## config.mk

```make
export PLATFORM = ihp-sg13g2
export DESIGN_NAME = mem_lsu
export DESIGN_NICKNAME = d
export VERILOG_FILES = /design/src/rtl/lsu_pkg.sv /design/src/rtl/lsu_lane_align.sv /design/src/rtl/mem_lsu.sv
export SDC_FILE = /design/constraint.sdc
export NUM_CORES = 1
export LEC_CHECK = 0
export BUFFER_PORTS_ARGS = -buffer_cell sg13g2_buf_2
export CELL_PAD_IN_SITES_DETAIL_PLACEMENT = 1
export CELL_PAD_IN_SITES_GLOBAL_PLACEMENT = 1
export CORE_ASPECT_RATIO = 0.9
export CORE_UTILIZATION = 43
export CTS_CLUSTER_DIAMETER = 40
export DETAILED_ROUTE_END_ITERATION = 6
export PLACE_DENSITY = 0.79
export SETUP_SLACK_MARGIN = 0.4
export SYNTH_ARGS = -nofsm -noshare
export SYNTH_HDL_FRONTEND = slang
export SYNTH_SLANG_ARGS = --single-unit
```

## constraint.sdc

```tcl
create_clock -name clk_i -period 2.35 [get_ports clk_i]
set_clock_uncertainty 0.2 [all_clocks]
set_input_delay 0.47 -clock clk_i [delete_from_list [all_inputs] [get_ports clk_i]]
set_output_delay 0.47 -clock clk_i [all_outputs]
set_load 0.005 [all_outputs]
```

## src/rtl/lsu_pkg.sv

```systemverilog
// Shared definitions for the load/store unit: op codes, FSM states and access sizing.
package lsu_pkg;

    localparam logic [3:0] OP_NONE = 4'h0;
    localparam logic [3:0] OP_LB   = 4'h1;
    localparam logic [3:0] OP_LH   = 4'h2;
    localparam logic [3:0] OP_LW   = 4'h3;
    localparam logic [3:0] OP_LBU  = 4'h4;
    localparam logic [3:0] OP_LHU  = 4'h5;
    localparam logic [3:0] OP_SB   = 4'h6;
    localparam logic [3:0] OP_SH   = 4'h7;
    localparam logic [3:0] OP_SW   = 4'h8;

    typedef enum logic {IDLE, BUSY} state_e;

    typedef enum logic [1:0] {SZ_NONE, SZ_BYTE, SZ_HALF, SZ_WORD} size_e;

    function automatic size_e op_size(input logic [3:0] op);
        case (op)
            OP_LB, OP_LBU, OP_SB: return SZ_BYTE;
            OP_LH, OP_LHU, OP_SH: return SZ_HALF;
            OP_LW, OP_SW:         return SZ_WORD;
            default:              return SZ_NONE;
        endcase
    endfunction

    function automatic logic op_is_store(input logic [3:0] op);
        return (op == OP_SB) || (op == OP_SH) || (op == OP_SW);
    endfunction

endpackage

```

## src/rtl/lsu_lane_align.sv

```systemverilog
// Combinational lane steering: store replication and byte enables, misalign check,
// and load lane extraction with sign/zero extension.
module lsu_lane_align import lsu_pkg::*; #(
    parameter int DATA_WIDTH = 32,
    localparam int NLANE = DATA_WIDTH / 8,
    localparam int OFFW  = $clog2(NLANE)
) (
    input  logic [3:0]            st_op_i,
    input  logic [OFFW-1:0]       st_off_i,
    input  logic [31:0]           st_data_i,
    output logic [NLANE-1:0]      st_be_o,
    output logic [DATA_WIDTH-1:0] st_data_o,
    output logic                  misalign_o,
    input  logic [3:0]            ld_op_i,
    input  logic [OFFW-1:0]       ld_off_i,
    input  logic [DATA_WIDTH-1:0] ld_data_i,
    output logic [31:0]           ld_data_o
);

    localparam int SELW = $clog2(DATA_WIDTH + 24);

    size_e                  st_sz;
    logic [DATA_WIDTH+23:0] ld_ext;
    logic [SELW-1:0]        ld_sel;
    logic [31:0]            lane;
    logic signed [7:0]      lane_b_s;
    logic signed [15:0]     lane_h_s;

    assign st_sz = op_size(st_op_i);

    always_comb begin
        st_be_o    = '0;
        st_data_o  = '0;
        misalign_o = 1'b0;
        case (st_sz)
            SZ_BYTE: begin
                st_be_o   = NLANE'(1) << st_off_i;
                st_data_o = {NLANE{st_data_i[7:0]}};
            end
            SZ_HALF: begin
                st_be_o    = NLANE'(3) << st_off_i;
                st_data_o  = {(NLANE/2){st_data_i[15:0]}};
                misalign_o = st_off_i[0];
            end
            SZ_WORD: begin
                st_be_o    = NLANE'(15) << st_off_i;
                st_data_o  = {(NLANE/4){st_data_i}};
                misalign_o = |st_off_i[1:0];
            end
            default: ;
        endcase
    end

    // Zero padding above the bus keeps the 32-bit window in range for every offset.
    assign ld_ext   = {24'h0, ld_data_i};
    assign ld_sel   = SELW'({ld_off_i, 3'b000});
    assign lane     = ld_ext[ld_sel +: 32];
    assign lane_b_s = lane[7:0];
    assign lane_h_s = lane[15:0];

    always_comb begin
        case (ld_op_i)
            OP_LB:   ld_data_o = 32'(lane_b_s);
            OP_LH:   ld_data_o = 32'(lane_h_s);
            OP_LBU:  ld_data_o = {24'h0, lane[7:0]};
            OP_LHU:  ld_data_o = {16'h0, lane[15:0]};
            default: ld_data_o = lane;
        endcase
    end

endmodule

```

## src/rtl/mem_lsu.sv

```systemverilog
// Load/store unit: IDLE/BUSY handshake FSM to RAM with timeout, misalign trap,
// registered write-back beat and sticky halt flag.
module mem_lsu import lsu_pkg::*; #(
    parameter int                    DATA_WIDTH     = 32,
    parameter int                    ADDR_WIDTH     = 32,
    parameter int                    RADDR_WIDTH    = 5,
    parameter logic [ADDR_WIDTH-1:0] HALT_ADDR      = 32'h0000_1000,
    parameter int                    TIMEOUT_CYCLES = 255,
    localparam int NLANE = DATA_WIDTH / 8,
    localparam int OFFW  = $clog2(NLANE)
) (
    input  logic                   clk_i,
    input  logic                   rst_i,
    input  logic                   req_valid_i,
    input  logic [3:0]             mem_op_i,
    input  logic [ADDR_WIDTH-1:0]  mem_addr_i,
    input  logic [31:0]            mem_data_i,
    input  logic [RADDR_WIDTH-1:0] reg_waddr_i,
    input  logic                   reg_we_i,
    input  logic [31:0]            reg_wdata_i,
    output logic                   stall_o,
    output logic                   ram_req_o,
    output logic                   ram_we_o,
    output logic [ADDR_WIDTH-1:0]  ram_addr_o,
    output logic [NLANE-1:0]       ram_be_o,
    output logic [DATA_WIDTH-1:0]  ram_data_o,
    input  logic                   ram_ack_i,
    input  logic [DATA_WIDTH-1:0]  ram_data_i,
    output logic                   wb_valid_o,
    output logic [RADDR_WIDTH-1:0] reg_waddr_o,
    output logic                   reg_we_o,
    output logic [31:0]            reg_wdata_o,
    output logic                   misalign_o,
    output logic                   bus_err_o,
    output logic                   halt_o
);

    localparam int CNT_W = $clog2(TIMEOUT_CYCLES + 1);

    state_e                 state_q;
    logic [3:0]             op_q;
    logic [ADDR_WIDTH-1:0]  addr_q;
    logic [RADDR_WIDTH-1:0] raddr_q;
    logic                   we_q;
    logic [31:0]            wdata_q;
    logic [CNT_W-1:0]       cnt_q;
    logic                   ram_req_q, ram_we_q;
    logic [ADDR_WIDTH-1:0]  ram_addr_q;
    logic [NLANE-1:0]       ram_be_q;
    logic [DATA_WIDTH-1:0]  ram_data_q;
    logic                   wb_valid_q, misalign_q, bus_err_q, halt_q;
    logic [RADDR_WIDTH-1:0] reg_waddr_q;
    logic                   reg_we_q;
    logic [31:0]            reg_wdata_q;

    logic                   is_mem, req_misalign, timeout;
    logic [NLANE-1:0]       st_be;
    logic [DATA_WIDTH-1:0]  st_data;
    logic [31:0]            ld_data;

    lsu_lane_align #(.DATA_WIDTH(DATA_WIDTH)) u_align (
        .st_op_i    (mem_op_i),
        .st_off_i   (mem_addr_i[OFFW-1:0]),
        .st_data_i  (mem_data_i),
        .st_be_o    (st_be),
        .st_data_o  (st_data),
        .misalign_o (req_misalign),
        .ld_op_i    (op_q),
        .ld_off_i   (addr_q[OFFW-1:0]),
        .ld_data_i  (ram_data_i),
        .ld_data_o  (ld_data)
    );

    assign is_mem  = (op_size(mem_op_i) != SZ_NONE);
    // Counter holds the number of BUSY cycles already spent; this cycle is the last allowed.
    assign timeout = (state_q == BUSY) && (cnt_q == CNT_W'(TIMEOUT_CYCLES - 1));
    assign stall_o = ((state_q == IDLE) && req_valid_i && is_mem && !req_misalign) ||
                     ((state_q == BUSY) && !ram_ack_i && !timeout);

    always_ff @(posedge clk_i) begin
        if (rst_i) begin
            state_q     <= IDLE;
            op_q        <= OP_NONE;
            addr_q      <= '0;
            raddr_q     <= '0;
            we_q        <= 1'b0;
            wdata_q     <= '0;
            cnt_q       <= '0;
            ram_req_q   <= 1'b0;
            ram_we_q    <= 1'b0;
            ram_addr_q  <= '0;
            ram_be_q    <= '0;
            ram_data_q  <= '0;
            wb_valid_q  <= 1'b0;
            misalign_q  <= 1'b0;
            bus_err_q   <= 1'b0;
            halt_q      <= 1'b0;
            reg_waddr_q <= '0;
            reg_we_q    <= 1'b0;
            reg_wdata_q <= '0;
        end else begin
            wb_valid_q <= 1'b0;
            misalign_q <= 1'b0;
            bus_err_q  <= 1'b0;
            case (state_q)
                IDLE: if (req_valid_i) begin
                    op_q    <= mem_op_i;
                    addr_q  <= mem_addr_i;
                    raddr_q <= reg_waddr_i;
                    we_q    <= reg_we_i;
                    wdata_q <= reg_wdata_i;
                    if (!is_mem || req_misalign) begin
                        wb_valid_q  <= 1'b1;
                        misalign_q  <= is_mem;
                        reg_waddr_q <= reg_waddr_i;
                        reg_we_q    <= reg_we_i && !is_mem;
                        reg_wdata_q <= reg_wdata_i;
                    end else begin
                        state_q    <= BUSY;
                        cnt_q      <= '0;
                        ram_req_q  <= 1'b1;
                        ram_we_q   <= op_is_store(mem_op_i);
                        ram_addr_q <= {mem_addr_i[ADDR_WIDTH-1:OFFW], OFFW'(0)};
                        ram_be_q   <= op_is_store(mem_op_i) ? st_be : '1;
                        ram_data_q <= st_data;
                    end
                end
                BUSY: begin
                    if (ram_ack_i || timeout) begin
                        state_q     <= IDLE;
                        ram_req_q   <= 1'b0;
                        wb_valid_q  <= 1'b1;
                        reg_waddr_q <= raddr_q;
                    end else begin
                        cnt_q <= cnt_q + 1'b1;
                    end
                    // Ack takes priority over a coincident timeout.
                    if (ram_ack_i) begin
                        reg_we_q    <= we_q && !op_is_store(op_q);
                        reg_wdata_q <= op_is_store(op_q) ? wdata_q : ld_data;
                        if (op_q == OP_SW && addr_q == HALT_ADDR) halt_q <= 1'b1;
                    end else if (timeout) begin
                        bus_err_q   <= 1'b1;
                        reg_we_q    <= 1'b0;
                        reg_wdata_q <= wdata_q;
                    end
                end
                default: state_q <= IDLE;
            endcase
        end
    end

    assign ram_req_o   = ram_req_q;
    assign ram_we_o    = ram_we_q;
    assign ram_addr_o  = ram_addr_q;
    assign ram_be_o    = ram_be_q;
    assign ram_data_o  = ram_data_q;
    assign wb_valid_o  = wb_valid_q;
    assign misalign_o  = misalign_q;
    assign bus_err_o   = bus_err_q;
    assign halt_o      = halt_q;
    assign reg_waddr_o = reg_waddr_q;
    assign reg_we_o    = reg_we_q;
    assign reg_wdata_o = reg_wdata_q;

endmodule

```

==> flow_metrics.tcl, run 1 <==
set metrics [dict create \
    wl_um 51430 \
    fin_nets 1854 \
    wl_per_cell_um 30.06 \
    r2r_start "state_q" \
    area_delta_synth_final_pct 30.33 \
    hp-class "input pin to flip-flop" \
    regArea_um2 9457 \
    core.rowCount 51 \
    max_stage_delay_ns 0.17 \
    power_density_nw_per_um2 366.3 \
    nFillCells 2942 \
    chipWidth_um 253.0 \
    place_area_um2 22160 \
    fmax_ghz 0.5209 \
    crit_path_top_delay_cell "o21ai_1" \
    critical_path_class "input pin to output port" \
    synth_simple_gate_area_frac 0.2002 \
    timing.setup.tns_ns 0 \
    place.port_buffers 252 \
    cts_tree "built" \
    grt_pass1_vias 10730 \
    io_pins 255 \
    cts_buffer_depth 3 \
    synth_comb_area_leader "simple AND/OR/NAND/NOR gates" \
    synth_mux_area_frac 0.05335 \
    critPathRequiredTime_ns 1.68 \
    cts_made_buffers 49 \
    holdCritStartpoint "reg_wdata_i[29]" \
    drive_above_1_share 0.1958 \
    outcome "finished, violations left" \
    setup_ws_ns 0.4303 \
    end_kind "output port" \
    clk_pin_slew_ns 0.03 \
    viasPerCell 5.773 \
    synth_cell_types 35 \
    dieArea_um2 58510 \
    grt_pass1_wl_um 77640 \
    vdd.ir_drop.worst_mv 4.837 \
    combPwrFrac 0.103 \
    cap_viol_max_count 0 \
    synthesis.area_um2 18400 \
    drv_fanout 1 \
    final_area_um2 23980 \
    violations "max-fanout violations" \
    relSlewSlack 0.7970 \
    synthXorXnorAreaFrac 0.002367 \
    crit_start "mem_addr_i[1]" \
    grt_start_max_net_pins 17 \
    critPathTopFamily "compound AO/OA/AOI/OAI gates" \
    power.switching_mw 1.685 \
    ys_ff_latch 193 \
    yosys_warnings 1 \
    slew_viol_final 0 \
    ctsHoldBuffers 0 \
    die_y_um 231.2 \
    synth_compound_area_frac 0.1724 \
    dpl.hpwl_um 40530 \
    drtIter0Drc 513 \
    clockPowerShare 0.353 \
    avgSynthCellArea_um2 15.78 \
    power.share.sequential 0.544 \
    grt_overflow 0 \
    tightest_slew_ns 0.5090 \
    cp_num_buf_inv 2 \
    taps 0 \
    syn-instance-count 1166 \
    period_needed_ns 1.920 \
    drc_errors 0 \
    antenna_cells 0 \
    cp.arrival_ns 1.25 \
    rsz0062_at_grt "yes" \
    htreeDepth 5 \
    root_buffer "buf_8" \
    globalRouteTotalUtil 0.1135 \
    fin_crit_sh 0.8169 \
    cp_cell_sequence "buf_2 -> nor2_2 -> o21ai_1 -> nand2_2 -> o21ai_1 -> nand2_2 -> buf_2" \
    core-area_um2 41920 \
    drtPass1Iterations 5 \
    setup_viol_count_final 0 \
    hold_violations 0 \
    synth_seq_area_share 0.5139 \
    vias 9878 \
    antenna_found_initial 0 \
    crit_path_max_fanout 6 \
    total_leakage_power_nw 1072 \
    pre_cts_ws_ns 0.1173 \
    routabilityCongestion 0.5854 \
    initial_core_util 0.4389 \
    antenna_left 0 \
    power.internal_mw 7.098 \
    clkSinkCount 193 \
    cp-start-kind "input pin" \
    multiInputGateArea_um2 7922 \
    insertion_delay_ns 0.37 \
    switching_share 0.1918 \
]
## tightest hold or removal path, cell delays in order
cell and delay [ns]:
buf_2 0.06, nand2_1 0.03, a21oi_1 0.05
## flip-flops by register name, summed over array words and instances, names as in the netlist, 4 cells and up
name / cells
raddr_q: 5
ram_addr_o: 30
wdata_q: 32
addr_q: 32
reg_waddr_o: 5
ram_be_o: 4
cnt_q: 8
reg_wdata_o: 32
ram_data_o: 32
op_q: 4
## power groups by stage
stage	Clock (mW)	Sequential [mW]	Combinational [mW]
after floorplan	0	4.79	0.493
after global placement	0	4.81	0.840
after detailed placement	0	4.82	0.862
after CTS	3.13	4.78	0.879
after global routing	3.27	4.79	0.997
final	3.10	4.78	0.901
## Yosys cell counts
master | number | area share
and3_1 | 13 | 0.0090
nand2_2 | 1 | 0.00059
tiehi | 1 | 0.00039
or3_1 | 2 | 0.0014
nand3b_1 | 1 | 0.00069
and4_1 | 2 | 0.0016
a21oi_2 | 2 | 0.0016
xnor2_1 | 2 | 0.0016
nand2_1 | 246 | 0.097
nor3_2 | 2 | 0.0018
nand3_1 | 25 | 0.012
nand2b_1 | 24 | 0.012
nor2_2 | 2 | 0.0012
a221oi_1 | 17 | 0.013
tielo | 1 | 0.00039
nand4_1 | 4 | 0.0024
o21ai_1 | 102 | 0.050
mux2_1 | 52 | 0.051
a21oi_1 | 170 | 0.084
buf_4 | 4 | 0.0032
a21o_1 | 3 | 0.0021
and2_1 | 20 | 0.0099
buf_8 | 2 | 0.0026
nor3_1 | 41 | 0.020
or2_1 | 7 | 0.0035
nor4_1 | 13 | 0.0077
buf_2 | 33 | 0.016
a22oi_1 | 36 | 0.021
buf_1 | 67 | 0.026
inv_1 | 29 | 0.0086
nor2b_1 | 7 | 0.0035
mux4_1 | 1 | 0.0021
xor2_1 | 1 | 0.00079
nor2_1 | 40 | 0.016
dfrbpq_1 | 193 | 0.51
## what timing repair did
item,4_1_cts,5_1_grt
pin swaps,6,8
gates resized for setup,5,19
setup buffers,19,6
endpoints found under the hold margin,0,0
setup endpoints to repair,1,36
## kinds of logic after synthesis
group,count (synthesis)
xor+xnor,3
flops,193
buf+inv,135
mux,53
simple gates,450
compound gates,330
other cells,2
## per-stage QoR
step	cells	hold slack (ns)	power [mW]	util
2_1_floorplan	1359	0.07546	5.288	-
3_3_place_gp	1636	0.08341	5.653	0.5288
3_5_place_dp	1636	0.08808	5.681	0.5288
4_1_cts	1705	0.04690	8.789	0.5684
5_1_grt	1711	0.04626	9.057	0.5721
6_report	1711	0.07365	8.784	0.5721
## layout by cell type, fill, tap and decap left out, drive strengths merged
master	instances
tiehi	193
and2	20
nand4	4
a21o	3
dfrbpq	193
or3	2
or2	7
nor2	42
tielo	2
xnor2	2
o21ai	102
mux4	1
inv	30
nor4	13
nand3	25
nand3b	1
a221oi	17
and4	2
nand2b	24
mux2	52
nor3	43
xor2	1
nor2b	7
nand2	247
a21oi	172
and3	13
a22oi	36
buf	457
## per-layer routing
metal | part of all wire | up-vias | routed length (um) | global-route usage
Metal1 | - | 5060 | - | -
Metal2 | 0.54 | 4640 | 27580 | 0.2820
Metal4 | 0.022 | 4 | 1130 | 0.002439
Metal5 | 0.00016 | - | 8 | 0
Metal3 | 0.44 | 174 | 22710 | 0.1804
## worst paths after layout
path	endpoint	slack, ns	cells after the start
worst min register to register	wdata_q[16]	0.09	2
worst max register to register	reg_wdata_o[23]	0.50	8
worst max-delay path	stall_o	0.43	7
worst min-delay path	wdata_q[29]	0.07	3
## cell type report
class	count	share of cell area
Sequential cell	193	0.3943
Multi-Input combinational cell	836	0.3303
Clock buffer	49	0.06272
Timing Repair Buffer	408	0.1467
Clock inverter	1	0.0002270
Inverter	29	0.006658
Tie cell	195	0.05901
Note: power is estimated with default switching activity, not from simulation.
==> run 2, diff against run 1 <==
CORE_UTILIZATION = 39   (was 43)
PLACE_DENSITY = 0.76   (was 0.79)
clock period = 1.54 ns   (was 2.35 ns; I/O delays follow)
==> flow_metrics.tcl, run 2 (same netlist as run 1, synthesis figures left out) <==
set metrics [dict create \
    layoutNonFillerInstCount 1938 \
    setup_ws_ns -0.1711 \
    antenna_left 0 \
    pre_cts_ws_ns -0.2459 \
    cp.arrival_ns 1.73 \
    outcome "finished, violations left" \
    cp_num_buf_inv 6 \
    taps 0 \
    final_common_cell "buf_2" \
    dp.cells 1728 \
    core.rowCount 54 \
    antenna_found_initial 0 \
    htreeDepth 5 \
    insertion_delay_ns 0.38 \
    rsz0062_at_grt "yes" \
    grt_start_max_net_pins 17 \
    whs_ns 0.01564 \
    critical_path_class "input pin to flip-flop" \
    core-area_um2 46640 \
    area_delta_synth_final_pct 64.34 \
    total_leakage_power_nw 1091 \
    fin_crit_sh 1.111 \
    crit_path_max_fanout 6 \
    antenna_cells 0 \
    grt_overflow 0 \
    crit_path_top_delay_cell "o21ai_1" \
    hp-class "input pin to flip-flop" \
    period_needed_ns 1.711 \
    fin_nets 2081 \
    wl_um 65390 \
    dpl.hpwl_um 41890 \
    fmax_ghz 0.5844 \
    layout_common_cells "288 x buf_2, 193 x tiehi, 186 x dfrbpq_1, 144 x buf_1, 141 x nand2_1" \
    chipWidth_um 264.0 \
    drtPass1Iterations 5 \
    vdd.ir_drop.worst_mv 6.986 \
    drc_errors 0 \
    die_y_um 241.1 \
    end_kind "flip-flop" \
    vias 11630 \
    slew_viol_final 0 \
    tightest_slew_ns 0.2853 \
    max_stage_delay_ns 0.24 \
    wl_per_cell_um 33.74 \
    violations "max-fanout violations, negative setup slack" \
    cp-start-kind "input pin" \
    grt_pass1_vias 11940 \
    critPathTopFamily "buffers and inverters" \
    cp_cell_sequence "buf_2 -> nor2b_1 -> o21ai_1 -> buf_1 -> buf_1 -> and3_1 -> buf_2 -> o21ai_1 -> buf_8 -> buf_2 -> o21ai_1 -> a221oi_1" \
    setup_viol_count_final 39 \
    dieArea_um2 63630 \
    drive_above_1_share 0.3700 \
    power_density_nw_per_um2 475.5 \
    relSlewSlack 0.8862 \
    cts_made_buffers 49 \
    drv_fanout 1 \
    critPathRequiredTime_ns 1.55 \
    routabilityCongestion 0.5524 \
    clkSinkCount 193 \
    cap_viol_max_count 0 \
    io_pins 255 \
    clk_pin_slew_ns 0.03 \
    nFillCells 2929 \
    viasPerCell 6.002 \
    globalRouteTotalUtil 0.1234 \
    root_buffer "buf_8" \
    initial_core_util 0.3945 \
    cts_tree "built" \
    place.port_buffers 252 \
    cts_buffer_depth 3 \
    hold_violations 0 \
    drtIter0Drc 879 \
    grt_pass1_wl_um 91400 \
]
-- run 2: cell types whose count changed in the layout (fill, tap and decap cells not counted), sizes merged --
cell and delta:
buf +133, dlygate4sd3 +94
-- run 2: area by class of cell --
cell class,instances,area (um2),share of cell area
clock buffer,49,1504,0.04974
clock inverter,1,5.443,0.0001800
inverter,29,176.0,0.005820
multi-input combinational,836,9086,0.3005
sequential,193,9468,0.3131
tie,195,1415,0.04680
timing repair buffer,635,8584,0.2839
-- run 2: what timing repair did --
action | in CTS | in global routing
setup buffers | 36 | 30
setup endpoints to repair | 304 | 304
cloned | 0 | 0
resized for setup | 203 | 188
pin swaps | 70 | 89
endpoints found under the hold margin | 141 | 0
hold buffers | 94 | 0
-- run 2: metrics by stage --
step           power (mW)  utilization  area [um2]  setup TNS, ns
2_1_floorplan       8.174            -       20490        -0.6274
3_3_place_gp        8.847       0.5108       23820         -9.690
3_5_place_dp        8.899       0.5110       23830         -15.34
4_1_cts             14.03       0.6160       28730         -1.496
5_1_grt             14.77       0.6484       30240         -5.787
6_report            14.38       0.6484       30240         -2.473
-- run 2: final timing paths --
| kind | slack [ns] | to | startpoint | depth (start not counted) |
|---|---|---|---|---|
| setup / recovery | -0.17 | reg_wdata_o[28] | mem_op_i[1] | 12 |
| hold / removal | 0.02 | addr_q[0] | mem_addr_i[0] | 4 |
| setup reg to reg | -0.12 | reg_wdata_o[28] | op_q[1] | 9 |
| hold reg to reg | 0.10 | raddr_q[3] | raddr_q[3] | 2 |
-- run 2: tightest hold or removal path, cell delays in order --
cell	delay (ns)
buf_4	0.08
buf_1	0.08
nand2_1	0.03
a21oi_1	0.05
-- run 2: metal layers --
| layer | routed length (um) | GRT usage | vias up |
|---|---|---|---|
| Metal2 | 35930 | 0.3253 | 5648 |
| Metal4 | 3447 | 0.005343 | 2 |
| Metal1 | - | - | 5531 |
| Metal3 | 26010 | 0.1782 | 450 |
| Metal5 | 5 | 0 | - |
-- run 2: power by group --
part           switching (mW)  total (mW)  internal (mW)
logic                    1.10        2.31           1.21
clock network            1.65        4.74           3.09
registers               0.149        7.32           7.18
total                    2.90        14.4           11.5
==> run 3, diff against run 2 <==
CORE_UTILIZATION = 43   (was 39)
PLACE_DENSITY = 0.79   (was 0.76)
SLEW_MARGIN = 20   (was unset)
clock period = 1.7 ns   (was 1.54 ns; I/O delays follow)
==> flow_metrics.tcl, run 3 (same netlist as run 1, synthesis figures left out) <==
set metrics [dict create \
    cp.arrival_ns 1.94 \
    die_y_um 231.2 \
    setup_viol_count_final 65 \
    drv_fanout 1 \
    cts_made_buffers 49 \
    dpl.hpwl_um 39950 \
    holdCritStartpoint "mem_data_i[19]" \
    clkSinkCount 193 \
    taps 0 \
    critPathRequiredTime_ns 1.69 \
    grt_overflow 0 \
    crit_path_max_fanout 8 \
    r2r_start "cnt_q[4]" \
    cts_tree "built" \
    total_leakage_power_nw 831.9 \
    whs_ns 0.01598 \
    outcome "finished, violations left" \
    slew_viol_final 0 \
    drtIter0Drc 954 \
    drtPass1Iterations 5 \
    hp-class "input pin to flip-flop" \
    wl_per_cell_um 34.71 \
    core-area_um2 41920 \
    fin_nets 2045 \
    area_delta_synth_final_pct 59.94 \
    insertion_delay_ns 0.38 \
    root_buffer "buf_8" \
    drive_above_1_share 0.3612 \
    end_kind "flip-flop" \
    clk_pin_slew_ns 0.03 \
    vdd.ir_drop.worst_mv 11.63 \
    io_pins 255 \
    fmax_ghz 0.5122 \
    chipWidth_um 253.0 \
    dp.cells 1688 \
    crit_start "cnt_q[4]" \
    grt_start_max_net_pins 17 \
    vias 11760 \
    place_area_um2 23160 \
    antenna_cells 0 \
    drc_errors 0 \
    globalRouteTotalUtil 0.1262 \
    tightest_slew_ns 0.3174 \
    cp-start-kind "flip-flop" \
    post-route-util 0.7021 \
    place.port_buffers 252 \
    initial_core_util 0.4389 \
    viasPerCell 6.185 \
    grt_pass1_vias 11330 \
    cap_viol_max_count 0 \
    period_needed_ns 1.952 \
    setup_ws_ns -0.2523 \
    antenna_left 0 \
    core.rowCount 51 \
    relSlewSlack 0.8734 \
    dieArea_um2 58510 \
    grt_pass1_wl_um 86180 \
    critical_path_class "flip-flop to flip-flop" \
    hold_violations 0 \
    layout_common_cells "300 x buf_2, 193 x tiehi, 185 x dfrbpq_1, 144 x nand2_1, 126 x buf_1" \
    final_common_cell "buf_2" \
    rsz0062_at_grt "yes" \
    violations "max-fanout violations, negative setup slack" \
    final_area_um2 29430 \
    power_density_nw_per_um2 440.1 \
    layoutNonFillerInstCount 1902 \
    wl_um 66010 \
    routabilityCongestion 0.5559 \
    antenna_found_initial 0 \
    cts_buffer_depth 3 \
    htreeDepth 5 \
    nFillCells 2589 \
    fin_crit_sh 1.148 \
]
[run 3: layer usage]
layer / GRT usage / vias to the layer above / wire length [um]
Metal4: 0.0003695 / 7 / 4331
Metal3: 0.1741 / 511 / 24210
Metal1: - / 5478 / -
Metal2: 0.3501 / 5767 / 37410
Metal5: 0 / - / 58
[run 3: cell type report]
| cell class | count | area (um2) | area share |
|---|---|---|---|
| clock buffers | 49 | 1504 | 0.05111 |
| repair buffers | 599 | 7851 | 0.2668 |
| inverters | 29 | 170.6 | 0.005795 |
| flip-flops and latches | 193 | 9469 | 0.3218 |
| tie cells | 195 | 1415 | 0.04809 |
| clock inverters | 1 | 5.443 | 0.0001850 |
| multi-input cells | 836 | 9014 | 0.3063 |
[run 3: repair_timing]
| action | 4_1_cts | 5_1_grt |
|---|---|---|
| resized for setup | 247 | 134 |
| endpoints found under the setup margin | 193 | 193 |
| setup buffers | 37 | 39 |
| hold buffers | 87 | 1 |
| pin swaps | 63 | 75 |
| endpoints found under the hold margin | 119 | 1 |
[run 3: path summary, 6_finish.rpt]
| check | slack, ns | cells after the start | end |
|---|---|---|---|
| max | -0.25 | 13 | reg_wdata_o[20] |
| min | 0.02 | 3 | ram_data_o[19] |
| min reg2reg | 0.09 | 2 | reg_waddr_o[2] |
| max reg2reg | -0.25 | 13 | reg_wdata_o[20] |
[run 3: critical path: stages, from the launching register on]
cell,delay (ns)
dfrbpq_2,0.20
nand3_1,0.16
nor3_2,0.14
buf_1,0.09
buf_1,0.06
buf_1,0.06
buf_2,0.08
buf_8,0.08
nor2_2,0.05
nor2_2,0.10
nand2_2,0.11
buf_2,0.11
buf_8,0.09
a221oi_1,0.23
[run 3: power by group]
part           internal (mW)  switching (mW)  total, mW
sequential              6.50           0.131       6.63
combinational           1.01           0.981       2.00
clock                   2.80            1.53       4.33
[run 3: through the flow]
stage | power [mW] | worst slack (ns) | TNS (ns)
after floorplan | 7.391 | 0.06349 | 0
after global placement | 7.920 | -0.1030 | -3.058
after detailed placement | 7.961 | -0.1679 | -6.982
after CTS | 12.64 | -0.07099 | -0.5112
after global routing | 13.29 | -0.3619 | -13.57
final | 12.95 | -0.2523 | -3.763
